[config.mk]
export PLATFORM = asap7
export DESIGN_NAME = board_sequencer
export DESIGN_NICKNAME = d
export VERILOG_FILES = /design/src/rtl/board_sequencer.sv
export SDC_FILE = /design/constraint.sdc
export NUM_CORES = 1
export LEC_CHECK = 0
export BUFFER_PORTS_ARGS = -buffer_cell BUFx2_ASAP7_75t_R
export CAP_MARGIN = 20
export CORE_ASPECT_RATIO = 0.8
export CORE_UTILIZATION = 57
export CORNER = TC
export CTS_CLUSTER_SIZE = 40
export DETAILED_ROUTE_END_ITERATION = 8
export MAX_ROUTING_LAYER = M5
export PLACE_DENSITY = 0.81
export SETUP_SLACK_MARGIN = 50.0
export SLEW_MARGIN = 20
export SYNTH_ARGS = -nofsm -noshare
export SYNTH_HDL_FRONTEND = slang
export SYNTH_SLANG_ARGS = --single-unit
[constraint.sdc]
# times in ps, capacitances in fF
create_clock -name clk -period 370 [get_ports clk]
set_input_delay 74 -clock clk [delete_from_list [all_inputs] [get_ports clk]]
set_output_delay 74 -clock clk [all_outputs]
set_load 5 [all_outputs]
[src/rtl/board_sequencer.sv]
// Run controller for the marble board: drops one ball at a time from the
// blue/red supplies, records each landed ball's colour in the tray, and
// ends the run on supply exhaustion or on a lost ball.
//
// state   | meaning
// --------+-------------------------------------------------------------
// IDLE    | after reset, waiting for start
// RELEASE | one cycle: pulse the release for sel_color, or end if empty
// FLIGHT  | ball on the board, waiting for a lever hit or timeout
// HALT    | run finished, everything held until start
module board_sequencer #(
    parameter int AMOUNT_BLUE    = 8,
    parameter int AMOUNT_RED     = 8,
    parameter int TRAY_DEPTH     = 16,
    parameter int TIMEOUT_CYCLES = 1024
) (
    input  logic                  clk,
    input  logic                  rst,
    input  logic                  start,
    input  logic                  start_color,
    input  logic                  blue_req,
    input  logic                  red_req,
    output logic                  blue_release,
    output logic                  red_release,
    output logic                  in_flight,
    output logic                  current_color,
    output logic [4:0]            blues_left,
    output logic [4:0]            reds_left,
    output logic [TRAY_DEPTH-1:0] tray,
    output logic [5:0]            tray_count,
    output logic                  done,
    output logic                  timeout
);

    typedef enum logic [1:0] {IDLE, RELEASE, FLIGHT, HALT} state_t;

    localparam logic [4:0]  BLUE_INIT  = 5'(AMOUNT_BLUE);
    localparam logic [4:0]  RED_INIT   = 5'(AMOUNT_RED);
    localparam logic [5:0]  TRAY_SLOTS = 6'(TRAY_DEPTH);
    localparam logic [15:0] TIMER_LAST = 16'(TIMEOUT_CYCLES - 1);

    state_t      state, state_next;
    logic        sel_color;
    logic [15:0] timer;
    logic        blue_req_q, red_req_q;
    logic        blue_ev, red_ev;
    logic        capture_start, reload, fire, empty_end, land, land_color, lost;
    logic        supply_ok;

    assign blue_ev   = blue_req & ~blue_req_q;
    assign red_ev    = red_req & ~red_req_q;
    assign supply_ok = sel_color ? (reds_left != 5'd0) : (blues_left != 5'd0);

    // State register.
    always_ff @(posedge clk) begin
        if (rst) state <= IDLE;
        else     state <= state_next;
    end

    // Next-state decode and per-state control strobes.
    always_comb begin
        state_next    = state;
        blue_release  = 1'b0;
        red_release   = 1'b0;
        in_flight     = 1'b0;
        capture_start = 1'b0;
        reload        = 1'b0;
        fire          = 1'b0;
        empty_end     = 1'b0;
        land          = 1'b0;
        land_color    = 1'b0;
        lost          = 1'b0;
        case (state)
            IDLE: begin
                if (start) begin
                    capture_start = 1'b1;
                    state_next    = RELEASE;
                end
            end
            RELEASE: begin
                if (supply_ok) begin
                    fire         = 1'b1;
                    blue_release = ~sel_color;
                    red_release  = sel_color;
                    state_next   = FLIGHT;
                end else begin
                    empty_end  = 1'b1;
                    state_next = HALT;
                end
            end
            FLIGHT: begin
                in_flight = 1'b1;
                if (blue_ev || red_ev) begin
                    // Blue takes priority when both levers rise together.
                    land       = 1'b1;
                    land_color = ~blue_ev;
                    state_next = RELEASE;
                end else if (timer == TIMER_LAST) begin
                    lost       = 1'b1;
                    state_next = HALT;
                end
            end
            HALT: begin
                if (start) begin
                    capture_start = 1'b1;
                    reload        = 1'b1;
                    state_next    = RELEASE;
                end
            end
            default: state_next = IDLE;
        endcase
    end

    // Supplies, tray, flight timer and run status.
    always_ff @(posedge clk) begin
        if (rst) begin
            blue_req_q    <= 1'b0;
            red_req_q     <= 1'b0;
            sel_color     <= 1'b0;
            current_color <= 1'b0;
            blues_left    <= BLUE_INIT;
            reds_left     <= RED_INIT;
            tray          <= '0;
            tray_count    <= '0;
            timer         <= '0;
            done          <= 1'b0;
            timeout       <= 1'b0;
        end else begin
            blue_req_q <= blue_req;
            red_req_q  <= red_req;
            if (capture_start) sel_color <= start_color;
            if (reload) begin
                blues_left <= BLUE_INIT;
                reds_left  <= RED_INIT;
                tray       <= '0;
                tray_count <= '0;
                done       <= 1'b0;
                timeout    <= 1'b0;
            end
            if (fire) begin
                if (sel_color) reds_left  <= reds_left - 5'd1;
                else           blues_left <= blues_left - 5'd1;
                current_color <= sel_color;
                timer         <= '0;
            end else if (state == FLIGHT) begin
                timer <= timer + 16'd1;
            end
            if (land) begin
                sel_color <= land_color;
                // Slots are cleared before a run, so OR-ing in the bit is a write.
                if (tray_count < TRAY_SLOTS) begin
                    tray       <= tray | (TRAY_DEPTH'(current_color) << tray_count);
                    tray_count <= tray_count + 6'd1;
                end
            end
            if (empty_end) done <= 1'b1;
            if (lost) begin
                done    <= 1'b1;
                timeout <= 1'b1;
            end
        end
    end

endmodule

==> results.py, run 1 <==
metrics = {
    "outcome": {
        "status": "finished clean",
    },
    "detailed_routing": {
        "drtAntennaViolNets": 0,
        "wl_m4_um": 105,
        "wl_m3_um": 334,
        "wire_per_inst_um": 1.888,
        "first_iter_violations": 58,
        "vias": 3051,
        "wirelength_um": 776,
        "vias_per_cell": 7.423,
        "dr.pass1.iters": 4,
        "wl_m2_um": 316,
        "top_layer_used": "M5",
        "drcViolationCount": 0,
    },
    "worst_setup_path": {
        "crit_fanout": 4,
        "arrival_ps": 244,
        "reg2reg_depth": 4,
        "path_class": "register to output pin",
        "worstSetupEndpointType": "output pin",
        "critPathLaunch": "blues_left[1]",
        "rr_endpoint": "timer[15]",
        "rrSetupSlack_ps": 70,
        "required_ps": 296,
        "reg2reg_from": "timer[3]",
        "worstSetupStartpointType": "register",
    },
    "global_routing": {
        "grt_use_total": 0.1174,
        "gr-total-overflow": 0,
        "grt_max_degree": 18,
        "grt_pass1_wl_um": 1228,
        "first_global_vias": 2663,
    },
    "floorplan": {
        "design.core.area_um2": 67.32,
        "dieArea_um2": 106.6,
        "die_h_um": 9.435,
        "start_util": 0.5852,
        "std_cell_rows": 27,
        "die_w_um": 11.29,
        "io_pins": 44,
    },
    "synth": {
        "synth_area_per_cell_um2": 0.1287,
        "synth_xor_area_frac": 0.01221,
        "synth.most_common_cell": "DFFHQNx1",
        "ys_ff_latch": 56,
        "synth_simple_gate_area_share": 0.2976,
        "synth_ff_type": "DFFHQNx1",
        "synth_area_leaders": "DFFHQNx1, INVx1, AND3x1, OAI22x1, OAI21x1",
        "synth_nets": 312,
        "synth-adder-area-share": 0,
        "ys_seq_area_frac": 0.4145,
        "yosysWarnings": 1,
        "syn_inst": 306,
        "synth_compound_area_frac": 0.1873,
        "async_flop_share": 0,
        "synth_comb_area_leader": "simple AND/OR/NAND/NOR gates",
        "synth_cell_type_count": 32,
        "synth_top_area_frac": 0.4145,
        "yosysTopAreaCell": "DFFHQNx1",
        "netlist_top_cells_count": "DFFHQNx1, INVx1, AND3x1, BUFx2, OR3x1",
        "synth_area_um2": 39.40,
    },
    "min_path": {
        "holdPathEnd": "sel_color",
        "whs_path_depth": 3,
        "min_path_type": "primary input to register",
        "worstHoldStart": "start_color",
    },
    "layout": {
        "nets": 362,
        "design_area_um2": 45.49,
        "num_antenna_cells": 0,
        "drive_above_1_share": 0.3445,
        "syn_to_final_growth_pct": 15.47,
        "n_fill_cell": 363,
    },
    "pwr": {
        "leakage_nw": 42.13,
        "max-vdd-ir-drop_mv": 2.688,
        "p_per_area_mw_per_mm2": 7912,
    },
    "sta": {
        "period_share": 0.8587,
        "fin_setup_tns_ps": 0,
        "finalMaxSlewViolations": 0,
        "setup_viol": 0,
        "period_needed_ps": 317.7,
        "max_freq_mhz": 3148,
        "worst_pin_slew_ps": 119.6,
        "hold_violations": 0,
        "slew-limit-headroom": 0.6264,
        "rsz0062_at_grt": "yes",
        "fin_skew_ps": 6.373,
    },
    "clock_tree": {
        "cts_root_buf": "BUFx2",
        "cts_tree": "done",
        "cts.htree.levels": 2,
        "clock_latency_ps": 60,
        "numCtsBuffers": 5,
        "cts_sinks": 56,
        "cts_buffer_depth": 2,
        "hold_buffers": 0,
        "path_clk_slew_ps": 49,
    },
    "placement": {
        "postPlaceCellArea_um2": 42.91,
        "gp_congestion": 0.5931,
        "numPortBuffers": 43,
        "hpwlAfterDp_um": 555.1,
    },
    "flow_run": {
        "cap_viol_max_count": 0,
    },
}
-- sequential cells by signal, indices dropped and copies added, names as in the netlist, 2 cells and up --
name,count
blues_left,5
reds_left,5
state,2
timer,16
tray,16
tray_count,6
-- critical path, cell delays in order (launching register included) --
cell	delay, ps
DFFHQNx1	73
AND5x2	40
OR3x1	34
INVx1	12
BUFx3	24
-- worst max path at each step --
| stage | end | cells past startpoint |
|---|---|---|
| after floorplan | timer[2] | 6 |
| after global placement | blue_release | 5 |
| after detailed placement | blue_release | 5 |
| after CTS | blue_release | 5 |
| after global routing | blue_release | 4 |
| final | blue_release | 4 |
-- logic make-up (layout without fill, tap and decap cells) --
| family | after synthesis | in the layout |
|---|---|---|
| and+or+nand+nor | 123 | 123 |
| buffers and inverters | 63 | 114 |
| AOI/OAI and AO/OA | 61 | 61 |
| DFF | 56 | 56 |
| xor gates and xnor gates | 3 | 3 |
-- cell usage in the layout (no fill, tap or decap), types with 8 or more instances in the layout --
cell type	count
OAI21x1	12
INVx1	41
AND4x1	12
OR4x1	11
BUFx3	19
OR5x1	8
OAI22x1	10
BUFx2	49
AND2x2	14
NOR2x1	14
OR3x1	16
AND3x1	20
OA21x2	11
NAND2x1	9
DFFHQNx1	53
-- cell type report --
type	instances	area [um^2]	share of cell area
clock buffer	8	0.6269	0.01378
inverter	44	1.997	0.04391
multi-input combinational	187	20.05	0.4407
sequential	56	16.37	0.3599
tap	54	1.575	0.03462
timing repair buffer	62	4.870	0.1071
-- where the power goes --
part / internal, W / switching, W
clock: 0.0000240 / 0.0000538
sequential: 0.000188 / 0.00000739
combinational: 0.0000355 / 0.0000512
-- per-layer routing --
layer | vias up | track usage
M7 | - | -
M6 | 0 | -
M5 | 0 | 0.02089
M4 | 26 | 0.03534
M3 | 251 | 0.1583
M2 | 1589 | 0.2293
M1 | 1185 | -
-- through the flow --
| step | util | hold WS (ps) | total power, W | setup slack, ps | std cells |
|---|---|---|---|---|---|
| 2_1_floorplan | - | 50.23 | 0.0002647 | 95.35 | 306 |
| 3_3_place_gp | 0.6374 | 51.38 | 0.0002735 | 71.85 | 388 |
| 3_5_place_dp | 0.6374 | 52.08 | 0.0002742 | 70.70 | 388 |
| 4_1_cts | 0.6660 | 29.38 | 0.0003538 | 47.67 | 407 |
| 5_1_grt | 0.6758 | 27.35 | 0.0003685 | 42.13 | 411 |
| 6_report | 0.6758 | 30.76 | 0.0003599 | 52.29 | 411 |
-- timing repair --
| item | in CTS | in global routing |
|---|---|---|
| endpoints found under the setup margin | 3 | 3 |
| pin swaps | 1 | 2 |
| setup buffers | 11 | 4 |
| resized for setup | 10 | 4 |
No activity file was read; power rests on OpenSTA's default activity.
==> run 2: changes to the inputs <==
- GPL_TIMING_DRIVEN: unset -> 0
==> results.py, run 2 (same netlist as run 1, synthesis figures left out) <==
metrics = {
    "worst_setup_path": {
        "worstSetupEndpointType": "output pin",
        "rr_endpoint": "state[0]",
        "worstSetupStartpointType": "register",
        "required_ps": 296,
        "crit_fanout": 4,
        "reg2reg_depth": 6,
        "reg2reg_from": "blues_left[0]",
        "arrival_ps": 244,
        "path_class": "register to output pin",
        "rrSetupSlack_ps": 66,
    },
    "floorplan": {
        "start_util": 0.5852,
        "io_pins": 44,
        "design.core.area_um2": 67.32,
        "die_w_um": 11.29,
        "dieArea_um2": 106.6,
        "die_h_um": 9.435,
        "std_cell_rows": 27,
    },
    "global_routing": {
        "first_global_vias": 2724,
        "grt_pass1_wl_um": 1275,
        "gr-total-overflow": 0,
        "grt_max_degree": 17,
        "grt_use_total": 0.1214,
    },
    "detailed_routing": {
        "wirelength_um": 803,
        "vias_per_cell": 7.205,
        "first_iter_violations": 127,
        "drcViolationCount": 0,
        "dr.pass1.iters": 4,
        "drtAntennaViolNets": 0,
        "vias": 3091,
        "wire_per_inst_um": 1.872,
    },
    "pwr": {
        "p_per_area_mw_per_mm2": 7916,
        "leakage_nw": 44.56,
        "max-vdd-ir-drop_mv": 2.663,
        "finalPower_w": 0.0003706,
    },
    "layout": {
        "num_antenna_cells": 0,
        "syn_to_final_growth_pct": 18.84,
        "multi_input_area_um2": 19.87,
        "regArea_um2": 16.33,
        "top_regs": "timer x16, tray x16, tray_count x6",
        "n_fill_cell": 361,
        "layout_commonest_cell": "BUFx2",
        "drive_above_1_share": 0.3653,
        "nets": 380,
        "mostFrequentLayoutCells": "BUFx2, DFFHQNx1, INVx1, BUFx3, AND3x1",
    },
    "sta": {
        "worst_pin_slew_ps": 68.75,
        "fin_skew_ps": 7.434,
        "max_freq_mhz": 3140,
        "finalMaxSlewViolations": 0,
        "slew-limit-headroom": 0.7852,
        "period_needed_ps": 318.5,
        "rsz0062_at_grt": "yes",
        "setup_viol": 0,
        "period_share": 0.8607,
        "hold_violations": 0,
        "fin_setup_tns_ps": 0,
    },
    "clock_tree": {
        "cts_buffer_depth": 2,
        "numCtsBuffers": 5,
        "hold_buffers": 0,
        "clock_latency_ps": 61,
        "cts_tree": "done",
        "cts_sinks": 56,
        "cts_root_buf": "BUFx2",
        "path_clk_slew_ps": 51,
        "cts.htree.levels": 2,
    },
    "min_path": {
        "whs_path_depth": 3,
        "worstHoldStart": "start_color",
        "holdPathEnd": "sel_color",
        "min_path_type": "primary input to register",
    },
    "flow_run": {
        "cap_viol_max_count": 0,
    },
    "placement": {
        "numPortBuffers": 42,
        "gp_congestion": 0.5827,
        "hpwlAfterDp_um": 577.8,
    },
    "outcome": {
        "status": "finished clean",
    },
}
==> run 2: through the flow <==
| stage | hold slack, ps | util | worst slack [ps] | std cells | cell area [um^2] |
|---|---|---|---|---|---|
| 6_report | 27.60 | 0.6955 | 51.54 | 429 | 46.82 |
| 5_1_grt | 25.05 | 0.6955 | 43.74 | 429 | 46.82 |
| 4_1_cts | 27.98 | 0.6803 | 50.66 | 421 | 45.80 |
| 3_5_place_dp | 52.14 | 0.6541 | 63.36 | 402 | 44.03 |
| 3_3_place_gp | 51.45 | 0.6541 | 61.37 | 402 | 44.03 |
| 2_1_floorplan | 50.23 | - | 95.35 | 306 | 39.40 |
==> run 2: layout make-up <==
cell class,count,area share
clock buffers,7,0.01277
well taps,54,0.03363
multi-input cells,187,0.4245
clock inverters,1,0.001557
plain buffers,19,0.03488
repair buffers,61,0.1015
inverters,44,0.04235
flip-flops and latches,56,0.3488
==> run 2: worst max-delay path: stages, from the launching register on <==
cell      delay, ps
DFFHQNx1         73
AND5x2           40
OR3x1            35
INVx1            11
BUFx3            23
==> run 2: power by group <==
part           switching [W]  internal [W]   total, W
sequential        0.00000516      0.000187   0.000193
clock              0.0000568     0.0000249  0.0000816
combinational      0.0000550     0.0000413  0.0000963
==> run 2: repair_timing <==
action,CTS,global route
endpoints found under the setup margin,3,3
setup buffers,11,8
gates resized for setup,7,5
pin swaps,1,2
==> run 2: worst max-delay path by stage <==
stage,endpoint,startpoint,cells after the start,slack (ps)
2_1_floorplan,timer[2],rst,6,95
3_3_place_gp,timer[12],rst,6,61
3_5_place_dp,timer[1],rst,6,63
4_1_cts,blue_release,state[1],5,51
5_1_grt,blue_release,blues_left[1],4,44
6_report,blue_release,blues_left[1],4,52
==> run 2: metal layers <==
metal  up-vias  part of all wire  routed length (um)  GRT usage
M1        1221                 -                   -          -
M2        1615              0.41                 332     0.2444
M3         225              0.44                 352     0.1630
M4          30              0.12                  97    0.02766
M5           0             0.025                  20    0.02290
M6           0                 0                   0          -
M7           -                 0                   0          -
==> run 3: changes to the inputs <==
- CELL_PAD_IN_SITES_DETAIL_PLACEMENT: unset -> 1
- CELL_PAD_IN_SITES_GLOBAL_PLACEMENT: unset -> 2
- CORE_UTILIZATION: 57 -> 37
- PLACE_DENSITY: 0.81 -> unset
- PLACE_DENSITY_LB_ADDON: unset -> 0.1
- SKIP_CTS_REPAIR_TIMING: unset -> 1
==> results.py, run 3 (same netlist as run 1, synthesis figures left out) <==
metrics = {
    "sta": {
        "finalMaxSlewViolations": 0,
        "period_share": 0.8652,
        "fin_setup_tns_ps": 0,
        "period_needed_ps": 320.1,
        "setup_viol": 0,
        "fin_ws_ps": 49.86,
        "rsz0062_at_grt": "yes",
        "fin_skew_ps": 4.784,
        "worst_pin_slew_ps": 66.13,
        "slew-limit-headroom": 0.7933,
        "hold_violations": 0,
        "max_freq_mhz": 3124,
    },
    "detailed_routing": {
        "wirelength_um": 908,
        "wire_per_inst_um": 2.068,
        "vias_per_cell": 7.011,
        "drcViolationCount": 0,
        "first_iter_violations": 62,
        "vias": 3078,
        "drtAntennaViolNets": 0,
        "dr.pass1.iters": 3,
    },
    "clock_tree": {
        "path_clk_slew_ps": 32,
        "cts_buffer_depth": 2,
        "cts_root_buf": "BUFx4",
        "cts.htree.levels": 2,
        "numCtsBuffers": 5,
        "clock_latency_ps": 61,
        "cts_tree": "done",
        "cts_sinks": 56,
    },
    "placement": {
        "placedCellCount": 414,
        "numPortBuffers": 42,
        "gp_congestion": 0.5436,
        "pre_cts_slack_ps": 57.23,
        "hpwlAfterDp_um": 667.6,
    },
    "worst_setup_path": {
        "rrSetupSlack_ps": 65,
        "worstSetupPathDepth": 4,
        "cp_num_buf_inv": 2,
        "worstSetupEndpointType": "output pin",
        "required_ps": 296,
        "endpoint": "blue_release",
        "slowest_delay_ps": 70,
        "path_cells": "AND5x2 -> OR3x1 -> INVx1 -> BUFx3",
        "reg2reg_depth": 7,
        "reg2reg_from": "state[0]",
        "arrival_ps": 246,
        "cp_top_family": "simple AND/OR/NAND/NOR gates",
        "crit_fanout": 4,
        "path_class": "register to output pin",
        "critPathLaunch": "blues_left[1]",
        "worstSetupStartpointType": "register",
        "crit_slowest_cell": "DFFHQNx1",
        "rr_endpoint": "tray[13]",
    },
    "pwr": {
        "power_frac_comb": 0.248,
        "leakage_nw": 45.05,
        "max-vdd-ir-drop_mv": 2.322,
        "p_clk_frac": 0.244,
        "seqPwrFrac": 0.507,
        "power.internal_w": 0.0002651,
        "switching_share": 0.3083,
        "p_per_area_mw_per_mm2": 8084,
        "switchingPower_w": 0.0001182,
    },
    "layout": {
        "syn_to_final_growth_pct": 20.36,
        "num_antenna_cells": 0,
        "nets": 378,
        "final_cells": 439,
        "mostFrequentLayoutCells": "BUFx2, DFFHQNx1, INVx1, BUFx3, AND3x1",
        "top_regs": "timer x16, tray x16, tray_count x6",
        "drive_above_1_share": 0.3700,
    },
    "global_routing": {
        "grt_pass1_wl_um": 1384,
        "grt_use_total": 0.09453,
        "first_global_vias": 2725,
        "gr-total-overflow": 0,
        "grt_max_degree": 17,
    },
    "min_path": {
        "min_path_type": "primary input to register",
    },
    "floorplan": {
        "dieArea_um2": 152.0,
        "die_h_um": 11.23,
        "design.core.area_um2": 102.5,
        "die_w_um": 13.54,
        "start_util": 0.3844,
        "std_cell_rows": 33,
        "io_pins": 44,
    },
    "outcome": {
        "status": "finished clean",
    },
    "flow_run": {
        "cap_viol_max_count": 0,
    },
}
-- run 3: cell count changes in the layout (fill, tap and decap cells not counted) --
| cell | change |
|---|---|
| BUFx2 | -5 |
| BUFx4 | +5 |
| BUFx3 | -3 |
| DFFHQNx1 | -2 |
| DFFHQNx2 | +2 |
| AND2x2 | -1 |
| AND2x4 | +1 |
| AND5x1 | -1 |
| AND5x2 | +1 |
| BUFx6f | +1 |
| INVx1 | -1 |
| INVx2 | +1 |
| NAND2x1 | +1 |
| NAND2x2 | -1 |
-- run 3: layout make-up --
cell class | instances | area [um^2]
Timing Repair Buffer | 59 | 4.636
Inverter | 44 | 1.997
Clock buffer | 7 | 0.7436
Sequential cell | 56 | 16.36
Tap cell | 66 | 1.925
Fill cell | 683 | 55.07
Clock inverter | 1 | 0.07290
Buffer | 19 | 1.633
Multi-Input combinational cell | 187 | 20.05
-- run 3: worst min-delay path by stage --
stage / start / depth (start not counted) / slack [ps] / to
floorplan: tray[4] / 1 / 50 / tray[4]
global placement: tray[4] / 1 / 52 / tray[4]
detailed placement: tray[5] / 1 / 53 / tray[5]
CTS: start_color / 3 / 33 / sel_color
global route: red_req / 2 / 32 / red_req_q
finish: start_color / 3 / 34 / sel_color
-- run 3: stage by stage --
stage / util / hold WS, ps / total power (W) / instance area [um^2]
5_1_grt: 0.4627 / 32.29 / 0.0003945 / 47.41
3_3_place_gp: 0.4331 / 51.99 / 0.0002808 / 44.38
6_report: 0.4627 / 33.94 / 0.0003833 / 47.41
4_1_cts: 0.4410 / 33.40 / 0.0003687 / 45.20
2_1_floorplan: - / 50.23 / 0.0002647 / 39.40
3_5_place_dp: 0.4331 / 52.61 / 0.0002810 / 44.38
-- run 3: per-layer routing --
layer  GRT usage  wire (um)
M2        0.1967        446
M3        0.1227        388
M4       0.02143         49
M5       0.01522         23
M6             -          0
M7             -          0
-- run 3: worst reg2reg max path, stage delays in order, from the launching register on --
cell and delay [ps]:
DFFHQNx1 59, BUFx6f 21, INVx3 11, BUFx6f 21
BUFx3 21, OR5x1 69, OR4x1 64, OAI22x1 24
-- run 3: power by group through the flow --
stage / logic (W) / clock network (W) / registers, W
2_1_floorplan: 0.0000630 / 0 / 0.000202
3_3_place_gp: 0.0000783 / 0 / 0.000203
3_5_place_dp: 0.0000784 / 0 / 0.000203
4_1_cts: 0.0000786 / 0.0000954 / 0.000195
5_1_grt: 0.0000996 / 0.000100 / 0.000195
6_report: 0.0000952 / 0.0000936 / 0.000194
